--- src/rtl/mem_arbiter_if.sv ---
// mem_arbiter_if: bundle of two master ports and the RAM port around mem_arbiter.
// slave = arbiter side, master = masters/RAM side.
interface mem_arbiter_if #(
  parameter int AW = 20,
  parameter int DW = 8
);
  logic          m0_req;
  logic          m0_we;
  logic [AW-1:0] m0_addr;
  logic [DW-1:0] m0_wdata;
  logic          m0_lock;
  logic          m0_ack;
  logic [DW-1:0] m0_rdata;

  logic          m1_req;
  logic          m1_we;
  logic [AW-1:0] m1_addr;
  logic [DW-1:0] m1_wdata;
  logic          m1_lock;
  logic          m1_ack;
  logic [DW-1:0] m1_rdata;

  logic [AW-1:0] mem_address;
  logic [DW-1:0] mem_o_data;
  logic          mem_wr;
  logic [DW-1:0] mem_i_data;

  logic          busy;
  logic          grant;

  modport slave (
    input  m0_req, m0_we, m0_addr, m0_wdata, m0_lock,
    output m0_ack, m0_rdata,
    input  m1_req, m1_we, m1_addr, m1_wdata, m1_lock,
    output m1_ack, m1_rdata,
    output mem_address, mem_o_data, mem_wr,
    input  mem_i_data,
    output busy, grant
  );

  modport master (
    output m0_req, m0_we, m0_addr, m0_wdata, m0_lock,
    input  m0_ack, m0_rdata,
    output m1_req, m1_we, m1_addr, m1_wdata, m1_lock,
    input  m1_ack, m1_rdata,
    input  mem_address, mem_o_data, mem_wr,
    output mem_i_data,
    input  busy, grant
  );
endinterface

--- src/rtl/mem_arbiter.sv ---
// mem_arbiter: round-robin two-port arbiter onto a byte-wide RAM with lock.
// Ports: clk, reset (async high), bus (m0_*, m1_*, mem_*, busy, grant).
module mem_arbiter #(
  parameter int AW       = 20,
  parameter int DW       = 8,
  parameter int READ_LAT = 2
) (
  input  logic         clk,
  input  logic         reset,
  mem_arbiter_if.slave bus
);
  localparam int CW = $clog2(READ_LAT + 1);

  typedef enum logic [1:0] {IDLE, WR, RD, DONE} state_e;

  state_e        state_q, state_d;
  logic [CW-1:0] cnt_q, cnt_d;
  logic [AW-1:0] addr_q, addr_d;
  logic [DW-1:0] wdata_q, wdata_d;
  logic          wr_q, wr_d;
  logic          ack0_q, ack0_d;
  logic          ack1_q, ack1_d;
  logic [DW-1:0] rdata0_q, rdata0_d;
  logic [DW-1:0] rdata1_q, rdata1_d;
  logic          busy_q, busy_d;
  logic          grant_q, grant_d;
  logic          last_q, last_d;
  logic          lock_q, lock_d;

  logic hold_req;
  logic locked;
  logic cand0;
  logic cand1;
  logic pick;
  logic pick_we;

  always_comb begin
    state_d  = state_q;
    cnt_d    = cnt_q;
    addr_d   = addr_q;
    wdata_d  = wdata_q;
    wr_d     = 1'b0;
    ack0_d   = 1'b0;
    ack1_d   = 1'b0;
    rdata0_d = rdata0_q;
    rdata1_d = rdata1_q;
    grant_d  = grant_q;
    last_d   = last_q;
    lock_d   = lock_q;

    // The lock only shields the holder while it keeps requesting.
    hold_req = grant_q ? bus.m1_req : bus.m0_req;
    locked   = lock_q & hold_req;
    cand0    = bus.m0_req & ~(locked & grant_q);
    cand1    = bus.m1_req & ~(locked & ~grant_q);
    pick     = (cand0 & cand1) ? ~last_q : cand1;
    pick_we  = pick ? bus.m1_we : bus.m0_we;

    unique case (state_q)
      IDLE: begin
        if (lock_q && !hold_req) lock_d = 1'b0;
        if (cand0 || cand1) begin
          addr_d  = pick ? bus.m1_addr : bus.m0_addr;
          wdata_d = pick ? bus.m1_wdata : bus.m0_wdata;
          grant_d = pick;
          last_d  = pick;
          if (pick_we) begin
            state_d = WR;
            wr_d    = 1'b1;
          end else begin
            state_d = RD;
            cnt_d   = '0;
          end
        end
      end
      WR: begin
        state_d = DONE;
        ack0_d  = ~grant_q;
        ack1_d  = grant_q;
      end
      RD: begin
        cnt_d = cnt_q + CW'(1);
        if (cnt_q == CW'(READ_LAT)) begin
          if (grant_q) rdata1_d = bus.mem_i_data;
          else         rdata0_d = bus.mem_i_data;
          state_d = DONE;
          ack0_d  = ~grant_q;
          ack1_d  = grant_q;
        end
      end
      DONE: begin
        lock_d  = grant_q ? bus.m1_lock : bus.m0_lock;
        state_d = IDLE;
      end
      default: state_d = IDLE;
    endcase

    busy_d = (state_d != IDLE);
  end

  always_ff @(posedge clk or posedge reset) begin
    if (reset) begin
      state_q  <= IDLE;
      cnt_q    <= '0;
      addr_q   <= '0;
      wdata_q  <= '0;
      wr_q     <= 1'b0;
      ack0_q   <= 1'b0;
      ack1_q   <= 1'b0;
      rdata0_q <= '0;
      rdata1_q <= '0;
      busy_q   <= 1'b0;
      grant_q  <= 1'b0;
      last_q   <= 1'b1;
      lock_q   <= 1'b0;
    end else begin
      state_q  <= state_d;
      cnt_q    <= cnt_d;
      addr_q   <= addr_d;
      wdata_q  <= wdata_d;
      wr_q     <= wr_d;
      ack0_q   <= ack0_d;
      ack1_q   <= ack1_d;
      rdata0_q <= rdata0_d;
      rdata1_q <= rdata1_d;
      busy_q   <= busy_d;
      grant_q  <= grant_d;
      last_q   <= last_d;
      lock_q   <= lock_d;
    end
  end

  assign bus.mem_address = addr_q;
  assign bus.mem_o_data  = wdata_q;
  assign bus.mem_wr      = wr_q;
  assign bus.m0_ack      = ack0_q;
  assign bus.m1_ack      = ack1_q;
  assign bus.m0_rdata    = rdata0_q;
  assign bus.m1_rdata    = rdata1_q;
  assign bus.busy        = busy_q;
  assign bus.grant       = grant_q;
endmodule

--- src/flat_wrapper.sv ---
// flat-port wrapper written by rule: the top's interface ports become plain ports
module mem_arbiter_flat 
#(
  parameter int AW       = 20,
  parameter int DW       = 8,
  parameter int READ_LAT = 2
)
  (clk, reset, bus_m0_req, bus_m0_we, bus_m0_addr, bus_m0_wdata, bus_m0_lock, bus_m0_ack, bus_m0_rdata, bus_m1_req, bus_m1_we, bus_m1_addr, bus_m1_wdata, bus_m1_lock, bus_m1_ack, bus_m1_rdata, bus_mem_address, bus_mem_o_data, bus_mem_wr, bus_mem_i_data, bus_busy, bus_grant);
  mem_arbiter_if #(.AW(AW), .DW(DW)) bus_i ();
  input  logic clk;
  input  logic reset;
  input wire logic [$bits(bus_i.m0_req)-1:0] bus_m0_req;
  input wire logic [$bits(bus_i.m0_we)-1:0] bus_m0_we;
  input wire logic [$bits(bus_i.m0_addr)-1:0] bus_m0_addr;
  input wire logic [$bits(bus_i.m0_wdata)-1:0] bus_m0_wdata;
  input wire logic [$bits(bus_i.m0_lock)-1:0] bus_m0_lock;
  output wire logic [$bits(bus_i.m0_ack)-1:0] bus_m0_ack;
  output wire logic [$bits(bus_i.m0_rdata)-1:0] bus_m0_rdata;
  input wire logic [$bits(bus_i.m1_req)-1:0] bus_m1_req;
  input wire logic [$bits(bus_i.m1_we)-1:0] bus_m1_we;
  input wire logic [$bits(bus_i.m1_addr)-1:0] bus_m1_addr;
  input wire logic [$bits(bus_i.m1_wdata)-1:0] bus_m1_wdata;
  input wire logic [$bits(bus_i.m1_lock)-1:0] bus_m1_lock;
  output wire logic [$bits(bus_i.m1_ack)-1:0] bus_m1_ack;
  output wire logic [$bits(bus_i.m1_rdata)-1:0] bus_m1_rdata;
  output wire logic [$bits(bus_i.mem_address)-1:0] bus_mem_address;
  output wire logic [$bits(bus_i.mem_o_data)-1:0] bus_mem_o_data;
  output wire logic [$bits(bus_i.mem_wr)-1:0] bus_mem_wr;
  input wire logic [$bits(bus_i.mem_i_data)-1:0] bus_mem_i_data;
  output wire logic [$bits(bus_i.busy)-1:0] bus_busy;
  output wire logic [$bits(bus_i.grant)-1:0] bus_grant;
  assign bus_i.m0_req = bus_m0_req;
  assign bus_i.m0_we = bus_m0_we;
  assign bus_i.m0_addr = bus_m0_addr;
  assign bus_i.m0_wdata = bus_m0_wdata;
  assign bus_i.m0_lock = bus_m0_lock;
  assign bus_m0_ack = bus_i.m0_ack;
  assign bus_m0_rdata = bus_i.m0_rdata;
  assign bus_i.m1_req = bus_m1_req;
  assign bus_i.m1_we = bus_m1_we;
  assign bus_i.m1_addr = bus_m1_addr;
  assign bus_i.m1_wdata = bus_m1_wdata;
  assign bus_i.m1_lock = bus_m1_lock;
  assign bus_m1_ack = bus_i.m1_ack;
  assign bus_m1_rdata = bus_i.m1_rdata;
  assign bus_mem_address = bus_i.mem_address;
  assign bus_mem_o_data = bus_i.mem_o_data;
  assign bus_mem_wr = bus_i.mem_wr;
  assign bus_i.mem_i_data = bus_mem_i_data;
  assign bus_busy = bus_i.busy;
  assign bus_grant = bus_i.grant;
  mem_arbiter #(.AW(AW), .DW(DW), .READ_LAT(READ_LAT)) u_core (.clk(clk), .reset(reset), .bus(bus_i));
endmodule
--- config.mk ---
export PLATFORM = ihp-sg13g2
export DESIGN_NAME = mem_arbiter_flat
export DESIGN_NICKNAME = d
export VERILOG_FILES = /design/src/rtl/mem_arbiter_if.sv /design/src/rtl/mem_arbiter.sv /design/src/flat_wrapper.sv
export SDC_FILE = /design/constraint.sdc
export NUM_CORES = 1
export LEC_CHECK = 0
export ABC_AREA = 1
export BUFFER_PORTS_ARGS = -buffer_cell sg13g2_buf_2
export CORE_UTILIZATION = 48
export CTS_CLUSTER_SIZE = 4
export DETAILED_ROUTE_END_ITERATION = 8
export PLACE_DENSITY = 0.81
export SYNTH_ARGS = -nofsm -noshare
export SYNTH_HDL_FRONTEND = slang
export SYNTH_SLANG_ARGS = --single-unit
--- constraint.sdc ---
create_clock -name clk -period 1.7 [get_ports clk]
set_clock_uncertainty 0.05 [all_clocks]
set_input_delay 0.34 -clock clk [delete_from_list [all_inputs] [get_ports clk]]
set_output_delay 0.34 -clock clk [all_outputs]
set_load 0.02 [all_outputs]
==> run_results.csv, run 1 <==
group,metric,value,unit
drt,routed-wl-metal4,252,um
timing,tightest_slew,230,ps
clocking,clk_path_buf_depth,2,
yosys,syn_area,4440,um2
floorplan,io_pins,121,
global_routing,grt_max_degree,9,
timing,slew_violations,0,
yosys,yosysUniqueCellTypes,20,
run_status,status,"completed",
hold_path,min_delay_path_depth,3,
timing,layout_min_cycle_time,1290,ps
global_routing,overflow,0,
placement,post-dp-hpwl,8520,um
floorplan,die_w,131,um
floorplan,core,9030,um2
clocking,cts_tree,"done",
global_routing,grt_pass1_wl,15400,um
timing,setup_slack,409,ps
timing,tns,0,ps
floorplan,n_tap_cell,0,
placement,place.gp.congestion,0.556,
drt,dr.pass1.iters,5,
hold_path,hp-class,"primary input to register",
floorplan,die_y,131,um
clocking,ctsResizeCount,0,
clocking,insertion_delay,230,ps
setup_path,worstReg2RegStart,"u_core.bus.grant",
setup_path,critPathLaunchType,"register",
yosys,synth-seq-area-share,60.6,%
layout,drive_gt1_share,34.9,%
setup_path,regToRegSetupSlack,410,ps
drt,drt-initial-drc-count,109,
yosys,ys_warn_count,1,
global_routing,grt_pass1_vias,2276,
drt,wl,10100,um
yosys,avgSynthCellArea,16.7,um2
global_routing,antenna_found_initial,0,
setup_path,cp.required,1750,ps
yosys,ys_seq_elements,55,
clocking,h-tree-depth,3,
layout,antennaDiodeCount,0,
global_routing,grtUsagemetal4,0,%
yosys,synth_area_leader_cell,"dfrbpq_1",
global_routing,top_usage_layer,"Metal2",
drt,viasPerCell,5.42,
timing,grt_setup_unrepaired,"no",
timing,timing.final.crit_share,75.9,%
setup_path,crit_arrival,1340,ps
setup_path,cp_slowest_cell,"dfrbpq_1",
clocking,root_buffer,"buf_4",
setup_path,r2r_end,"u_core.bus.mem_address[1]",
power_and_ir_drop,power_density,827,nW/um2
timing,timing.fmax,0.775,GHz
setup_path,end_kind,"register",
floorplan,dieArea,17200,um2
clocking,cts_setup_buffers,0,
drt,num_vias,2255,
setup_path,path_cells,"inv_4, nand2_2, nor2b_2, nor2b_2, nand2_2, nor2_2, buf_8, buf_2, a22oi_1, o21ai_1",
timing,slew_headroom,90.8,%
drt,wire_per_inst,24.2,um
yosys,synthesis.nets,338,
global_routing,gr-usage-metal2,23.8,%
power_and_ir_drop,p_leak,232,nW
yosys,synth_cells,266,
timing,setup_viol,0,
power_and_ir_drop,vdd_drop_max,10.3,mV
timing,final_hold_viol_count,0,
drt,postRouteAntennaNets,0,
drt,wl_metal2,6180,um
global_routing,grtUsagemetal3,10.3,%
hold_path,min_to,"u_core.bus.mem_address[17]",
yosys,synth.top_cell.area_share,60.6,%
setup_path,reg2reg_depth,10,
yosys,netlist_top_cells_area,"dfrbpq_1, nand2_1, nand3_1",
layout,nets,489,
clocking,cts_made_buffers,9,
global_routing,grt_usage,8.07,%
hold_path,hp-start,"bus_m0_addr[17]",
setup_path,path_max_fanout,8,
setup_path,critPathKind,"register to register",
clocking,ctsHoldBuffers,0,
floorplan,std_cell_rows,25,
setup_path,max_stage_delay,320,ps
clocking,cts_sinks,55,
drt,drc,0,
drt,wl_metal3,3630,um
job,max_cap_viol_count,0,
clocking,clk_pin_slew,50,ps
timing,timing.hold.ws,236,ps
layout,area_growth,29.7,%
floorplan,start_util,49.2,%
timing,drv_fanout,0,
placement,preCtsSetupSlack,322,ps
placement,io_buffers,120,
==> area by class of cell <==
| cell class | count | area [um2] |
|---|---|---|
| inverters | 20 | 114 |
| clock buffers | 9 | 131 |
| multi-input cells | 182 | 1490 |
| fillers | 502 | 3260 |
| flip-flops and latches | 55 | 2690 |
| repair buffers | 149 | 1330 |
| clock inverters | 1 | 5.44 |
==> power breakdown <==
| group | internal, mW | switching [mW] |
|---|---|---|
| sequential | 2.58 | 0.218 |
| combinational | 0.620 | 0.893 |
| clock | 0.197 | 0.259 |
| total | 3.40 | 1.37 |
==> cell usage in the layout (no fill, tap or decap) <==
cell and n:
buf_2 124, nor2b_2 2, nand2_2 5, buf_8 1
nand2_1 104, nor2_1 5, nand2b_1 2, inv_1 20
buf_4 10, o21ai_1 20, a22oi_1 3, nor2b_1 3
nand3_1 29, inv_4 1, a21oi_1 4, nor2_2 2
xor2_1 1, buf_1 23, dfrbpq_1 55, nand4_1 1
a21o_1 1
==> critical path: cells and delay by family (launching register included) <==
family | cells | cell delay (ps)
compound gates | 2 | 120
simple gates | 5 | 360
flops | 1 | 320
buf+inv | 3 | 310
==> cells in the mapped netlist <==
master      n
nand2_1   104
dfrbpq_1   55
nand3_1    29
o21ai_1    20
inv_1      19
nand2_2     5
nor2_1      5
a21oi_1     4
buf_8       4
a22oi_1     3
buf_1       3
nor2b_1     3
buf_4       2
nand2b_1    2
nor2_2      2
nor2b_2     2
a21o_1      1
inv_4       1
nand4_1     1
xor2_1      1
==> per-stage QoR <==
| stage | utilization (%) | cell area, um2 | power [mW] | cells |
|---|---|---|---|---|
| 2_1_floorplan | - | 4440 | 3.69 | 266 |
| 3_3_place_gp | 62.4 | 5630 | 4.30 | 406 |
| 3_5_place_dp | 62.4 | 5630 | 4.35 | 406 |
| 4_1_cts | 63.9 | 5760 | 4.81 | 416 |
| 5_1_grt | 63.9 | 5760 | 5.02 | 416 |
| 6_report | 63.9 | 5760 | 4.77 | 416 |
==> layer usage <==
layer,share of wire (%),vias to the layer above
Metal5,0,-
Metal4,2.5,0
Metal3,36,55
Metal2,61,1008
Metal1,-,1192
==> worst max path at each step <==
stage                                 to  cells after the start              from
2_1_floorplan            u_core.bus.busy                      1             reset
3_3_place_gp   u_core.bus.mem_address[7]                      8        bus_m0_req
3_5_place_dp    u_core.bus.mem_o_data[4]                     11        bus_m0_req
4_1_cts         u_core.bus.mem_o_data[4]                     10  u_core.bus.grant
5_1_grt        u_core.bus.mem_address[1]                     10  u_core.bus.grant
6_report       u_core.bus.mem_address[1]                     10  u_core.bus.grant
==> registers in the layout, summed over array words and instances (netlist names) <==
register,flops
u_core.last_q,1
u_core.bus.m0_ack,1
u_core.bus.m0_rdata,8
u_core.bus.busy,1
u_core.bus.grant,1
u_core.bus.mem_wr,1
u_core.lock_q,1
u_core.bus.m1_ack,1
u_core.bus.m1_rdata,8
u_core.bus.mem_o_data,8
u_core.cnt_q,2
u_core.bus.mem_address,20
u_core.state_q,2
==> cell families after synthesis <==
group / share of synthesized area [%]
XOR/XNOR: 0.327
flip-flops: 60.6
buffers and inverters: 5.84
AO/OA/AOI/OAI: 5.92
AND/OR/NAND/NOR: 27.3
(Power assumes the default switching activity.)
==> inputs of run 2 (changes only) <==
==> constraint.sdc (replaced) <==
create_clock -name clk -period 1.2 [get_ports clk]
set_clock_uncertainty 0.05 [all_clocks]
set_input_delay 0.24 -clock clk [delete_from_list [all_inputs] [get_ports clk]]
set_output_delay 0.24 -clock clk [all_outputs]
set_load 0.02 [all_outputs]
==> run 2 against run 1 <==
Net effect:
- first-iteration DRC count rose by 7.3%
- sequential power grew 41%
- cell count is 0.72% higher
- global-route usage is 0.10 points higher
- non-clock buffer count grew 3
- combinational power is 48% higher
- critical endpoint unchanged
- largest cell class unchanged
- highest routed layer unchanged
==> run_results.csv, run 2 (synthesized netlist as in run 1, its figures left out) <==
group,metric,value,unit
timing,drv_fanout,0,
layout,layout_common_cells,"buf_2, nand2_1, dfrbpq_1, nand3_1, buf_1",
layout,drive_gt1_share,36.3,%
power_and_ir_drop,p_int,4.88,mW
floorplan,die_w,131,um
timing,slew_headroom,91.3,%
drt,wl_metal2,6410,um
power_and_ir_drop,p_sw,1.95,mW
drt,viasPerCell,5.21,
power_and_ir_drop,p_leak,229,nW
hold_path,min_delay_path_depth,3,
drt,num_vias,2181,
setup_path,end_kind,"register",
power_and_ir_drop,p_sw_share,28.6,%
floorplan,io_pins,121,
layout,design_area,5880,um2
timing,setup_slack,97.9,ps
power_and_ir_drop,pwr-share-comb,32.8,%
global_routing,antenna_found_initial,0,
placement,post-dp-hpwl,8580,um
layout,fin_util,65.2,%
setup_path,worstReg2RegStart,"u_core.bus.grant",
placement,io_buffers,120,
clocking,cts_tree,"done",
setup_path,path_max_fanout,8,
timing,slew_violations,0,
floorplan,n_tap_cell,0,
timing,tns,0,ps
placement,place.gp.congestion,0.561,
drt,wl,10200,um
floorplan,dieArea,17200,um2
power_and_ir_drop,total_power,6.83,mW
global_routing,grt_max_degree,9,
drt,drt-initial-drc-count,117,
clocking,cts_sinks,55,
timing,setup_viol,0,
setup_path,cp_slowest_cell,"dfrbpq_1",
drt,wire_per_inst,24.3,um
power_and_ir_drop,power_density,1160,nW/um2
global_routing,overflow,0,
hold_path,min_to,"u_core.bus.mem_address[5]",
global_routing,grt_pass1_wl,15500,um
setup_path,crit_arrival,1160,ps
clocking,h-tree-depth,3,
clocking,clk_path_buf_depth,2,
clocking,insertion_delay,230,ps
drt,wl_metal3,3650,um
placement,preCtsSetupSlack,35.3,ps
floorplan,std_cell_rows,25,
run_status,status,"completed",
layout,layout_commonest_cell,"buf_2",
hold_path,hp-class,"primary input to register",
drt,postRouteAntennaNets,0,
floorplan,die_y,131,um
power_and_ir_drop,p_seq_share,57.7,%
timing,layout_min_cycle_time,1100,ps
layout,nets,492,
setup_path,regToRegSetupSlack,100,ps
clocking,root_buffer,"buf_4",
drt,dr.pass1.iters,4,
job,max_cap_viol_count,0,
timing,grt_setup_unrepaired,"no",
layout,antennaDiodeCount,0,
clocking,clk_pin_slew,50,ps
power_and_ir_drop,vdd_drop_max,11.9,mV
layout,largest_reg_flops,20,
setup_path,max_stage_delay,250,ps
timing,timing.final.crit_share,91.8,%
setup_path,r2r_end,"u_core.bus.mem_address[1]",
layout,area_growth,32.4,%
global_routing,grt_usage,8.17,%
setup_path,critPathKind,"register to register",
timing,tightest_slew,217,ps
clocking,cts_made_buffers,9,
clocking,cts_setup_buffers,0,
setup_path,critPathLaunchType,"register",
drt,drc,0,
power_and_ir_drop,power.share.clock,9.5,%
timing,final_hold_viol_count,0,
clocking,ctsResizeCount,0,
global_routing,grt_pass1_vias,2256,
drt,routed-wl-metal4,139,um
setup_path,path_cells,"inv_4, nand2_2, nor2b_2, nor2b_2, nand2_2, nor2_2, buf_8, buf_8, a22oi_1, o21ai_1",
clocking,ctsHoldBuffers,0,
floorplan,core,9030,um2
setup_path,reg2reg_depth,10,
floorplan,start_util,49.2,%
hold_path,hp-start,"bus_m0_addr[5]",
setup_path,cp.required,1250,ps
placement,place_area,5740,um2
timing,timing.fmax,0.907,GHz
-- run 2: cell count changes in the layout (fill, tap and decap cells not counted), sizes merged --
cell,before,now
buf,158,161
-- run 2: power by group through the flow --
stage	Clock [mW]	Combinational, mW	Sequential (mW)
floorplan	0	0.860	4.36
global placement	0	2.19	3.96
detailed placement	0	2.25	3.98
CTS	0.663	2.26	3.95
global route	0.725	2.46	4.00
finish	0.651	2.24	3.95
-- run 2: through the flow --
stage,hold WS [ps],cells
after floorplan,231,266
after global placement,228,409
after detailed placement,234,409
after CTS,126,419
after global routing,117,419
final,136,419
-- run 2: how the worst max path moves through the flow --
stage                                  from                         to  slack, ps  cells past startpoint
after floorplan            u_core.bus.grant   u_core.bus.mem_o_data[3]        110                      9
after global placement           bus_m0_req   u_core.bus.mem_o_data[2]         90                      8
after detailed placement  u_core.state_q[1]     u_core.bus.m0_rdata[1]         40                      7
after CTS                 u_core.state_q[1]     u_core.bus.m0_rdata[1]         20                      7
after global routing      u_core.state_q[1]     u_core.bus.m0_rdata[3]          3                      7
final                      u_core.bus.grant  u_core.bus.mem_address[1]        100                     10
-- run 2: layer usage --
| layer | GRT usage, % | part of all wire (%) | up-vias |
|---|---|---|---|
| Metal1 | - | - | 1199 |
| Metal2 | 24.2 | 63 | 955 |
| Metal3 | 10.3 | 36 | 27 |
| Metal4 | 0 | 1.4 | 0 |
| Metal5 | 0 | 0 | - |
-- run 2: area by class of cell --
type | count | area [um2]
clock buffers | 9 | 131
clock inverters | 1 | 5.44
fillers | 486 | 3140
inverters | 20 | 116
multi-input cells | 182 | 1490
flip-flops and latches | 55 | 2690
repair buffers | 152 | 1440
-- run 2: worst max-delay path: cells and delay by family (launching register included) --
kind / cells / cell delay [ps]
DFF: 1 / 250
buffers and inverters: 3 / 250
and+or+nand+nor: 5 / 300
AOI/OAI and AO/OA: 2 / 110
==> inputs of run 3 (changes only) <==
--- a/config.mk
+++ b/config.mk
@@ -7,10 +7,13 @@
 export LEC_CHECK = 0
 export ABC_AREA = 1
 export BUFFER_PORTS_ARGS = -buffer_cell sg13g2_buf_2
+export CORE_ASPECT_RATIO = 0.8
+export CORE_MARGIN = 20
 export CORE_UTILIZATION = 48
 export CTS_CLUSTER_SIZE = 4
 export DETAILED_ROUTE_END_ITERATION = 8
 export PLACE_DENSITY = 0.81
+export SLEW_MARGIN = 40
 export SYNTH_ARGS = -nofsm -noshare
 export SYNTH_HDL_FRONTEND = slang
 export SYNTH_SLANG_ARGS = --single-unit
==> run 3 against run 2 <==
Net effect:
- die area up 8.0%
- design area about the same
- clock-buffer cell count unchanged
- critical path depth unchanged
- core utilization up 0.90 points
- sequential power about the same
- sequential share of layout area about the same
- critical path type unchanged
- largest cell class unchanged
==> run_results.csv, run 3 (synthesized netlist as in run 1, its figures left out) <==
group,metric,value,unit
run_status,status,"completed",
layout,drive_gt1_share,36.8,%
layout,layout_common_cells,"buf_2, nand2_1, dfrbpq_1, nand3_1, buf_1",
timing,final_hold_viol_count,0,
drt,viasPerCell,5.26,
timing,drv_fanout,0,
layout,fin_util,66.1,%
power_and_ir_drop,p_sw_share,28.6,%
power_and_ir_drop,p_int,4.87,mW
global_routing,antenna_found_initial,0,
placement,preCtsSetupSlack,-24.9,ps
power_and_ir_drop,pwr-share-comb,32.6,%
global_routing,overflow,0,
timing,timing.final.crit_share,92.8,%
floorplan,n_tap_cell,0,
clocking,cts_made_buffers,9,
clocking,clk_pin_slew,50,ps
power_and_ir_drop,p_sw,1.95,mW
floorplan,die_y,126,um
setup_path,path_max_fanout,7,
global_routing,gr-usage-metal2,18.5,%
drt,drc,0,
power_and_ir_drop,p_leak,227,nW
power_and_ir_drop,vdd_drop_max,11.4,mV
timing,layout_min_cycle_time,1110,ps
timing,timing.fmax,0.898,GHz
placement,io_buffers,120,
drt,postRouteAntennaNets,0,
clocking,root_buffer,"buf_4",
timing,slew_headroom,92.1,%
global_routing,grt_max_degree,9,
setup_path,end_kind,"register",
timing,setup_viol,0,
power_and_ir_drop,total_power,6.82,mW
layout,instances_no_fill,424,
placement,post-dp-hpwl,8800,um
setup_path,r2r_end,"u_core.bus.mem_address[1]",
layout,antennaDiodeCount,0,
timing,tns,0,ps
placement,place.gp.congestion,0.586,
timing,slew_violations,0,
floorplan,std_cell_rows,22,
clocking,cts_sinks,55,
job,max_cap_viol_count,0,
hold_path,hp-start,"bus_m0_addr[13]",
global_routing,top_usage_layer,"Metal2",
setup_path,critPathKind,"register to register",
timing,tightest_slew,199,ps
layout,largest_reg_flops,20,
drt,dr.pass1.iters,4,
global_routing,grtUsagemetal4,0.126,%
drt,num_vias,2232,
floorplan,io_pins,121,
clocking,clk_path_buf_depth,2,
setup_path,reg2reg_depth,10,
floorplan,die_w,148,um
clocking,cts_tree,"done",
timing,timing.hold.ws,136,ps
layout,area_growth,32.3,%
power_and_ir_drop,power.share.clock,9.3,%
floorplan,start_util,49.9,%
layout,design_area,5880,um2
floorplan,core,8900,um2
global_routing,grt_usage,7.59,%
setup_path,regToRegSetupSlack,90,ps
setup_path,cp.required,1240,ps
hold_path,min_delay_path_depth,3,
placement,place_area,5720,um2
setup_path,worstReg2RegStart,"u_core.bus.grant",
clocking,ctsHoldBuffers,0,
layout,nets,497,
setup_path,critPathLaunchType,"register",
layout,layout_commonest_cell,"buf_2",
global_routing,grt_pass1_vias,2369,
global_routing,grt_pass1_wl,15500,um
drt,wl,10300,um
power_and_ir_drop,power_density,1160,nW/um2
floorplan,dieArea,18600,um2
clocking,h-tree-depth,3,
hold_path,hp-class,"primary input to register",
drt,drt-initial-drc-count,91,
timing,setup_slack,85.8,ps
layout,fillers,463,
drt,wire_per_inst,24.4,um
power_and_ir_drop,p_seq_share,58.1,%
placement,dp.cells,412,
hold_path,min_to,"u_core.bus.mem_address[13]",
setup_path,crit_arrival,1160,ps
clocking,insertion_delay,230,ps
global_routing,grtUsagemetal3,12.5,%
## run 3: power by group through the flow
stage | clock network [mW] | registers, mW | logic [mW]
6_report | 0.636 | 3.96 | 2.22
5_1_grt | 0.707 | 4.01 | 2.44
4_1_cts | 0.651 | 3.96 | 2.23
3_5_place_dp | 0 | 3.99 | 2.22
3_3_place_gp | 0 | 3.98 | 2.16
2_1_floorplan | 0 | 4.36 | 0.860
## run 3: repair_timing
item	CTS	global route
setup endpoints to repair	0	37
gates resized for setup	0	4
setup buffers	0	2
## run 3: worst max-delay path by stage
stage / from / endpoint / slack (ps)
after detailed placement: bus_m0_req / u_core.bus.mem_address[1] / -20
after CTS: u_core.bus.grant / u_core.bus.mem_address[1] / 30
after floorplan: u_core.bus.grant / u_core.bus.mem_o_data[3] / 110
after global placement: bus_m0_req / u_core.bus.mem_address[6] / 60
final: u_core.bus.grant / u_core.bus.mem_address[1] / 90
after global routing: u_core.bus.grant / u_core.bus.mem_address[1] / -5
## run 3: per-layer routing
| layer | wire length, um | up-vias | share of wire [%] |
|---|---|---|---|
| Metal1 | - | 1212 | - |
| Metal2 | 5520 | 983 | 53 |
| Metal3 | 4600 | 37 | 45 |
| Metal4 | 213 | 0 | 2.1 |
| Metal5 | 0 | - | 0 |
## run 3: area by class of cell
cell class	count	area, um2	area share (%)
Clock buffer	9	131	2.22
Clock inverter	1	5.44	0.0926
Inverter	20	116	1.97
Multi-Input combinational cell	182	1500	25.5
Sequential cell	55	2700	45.9
Timing Repair Buffer	157	1440	24.4
## run 3: worst max-delay path: stages, from the launching register on
cell and delay, ps:
dfrbpq_2 220, inv_4 40, nand2_2 50, nor2b_2 60, nor2b_2 40, nand2_2 50, inv_1 40, nor2_2 140
buf_2 120, inv_1 50, o21ai_1 100
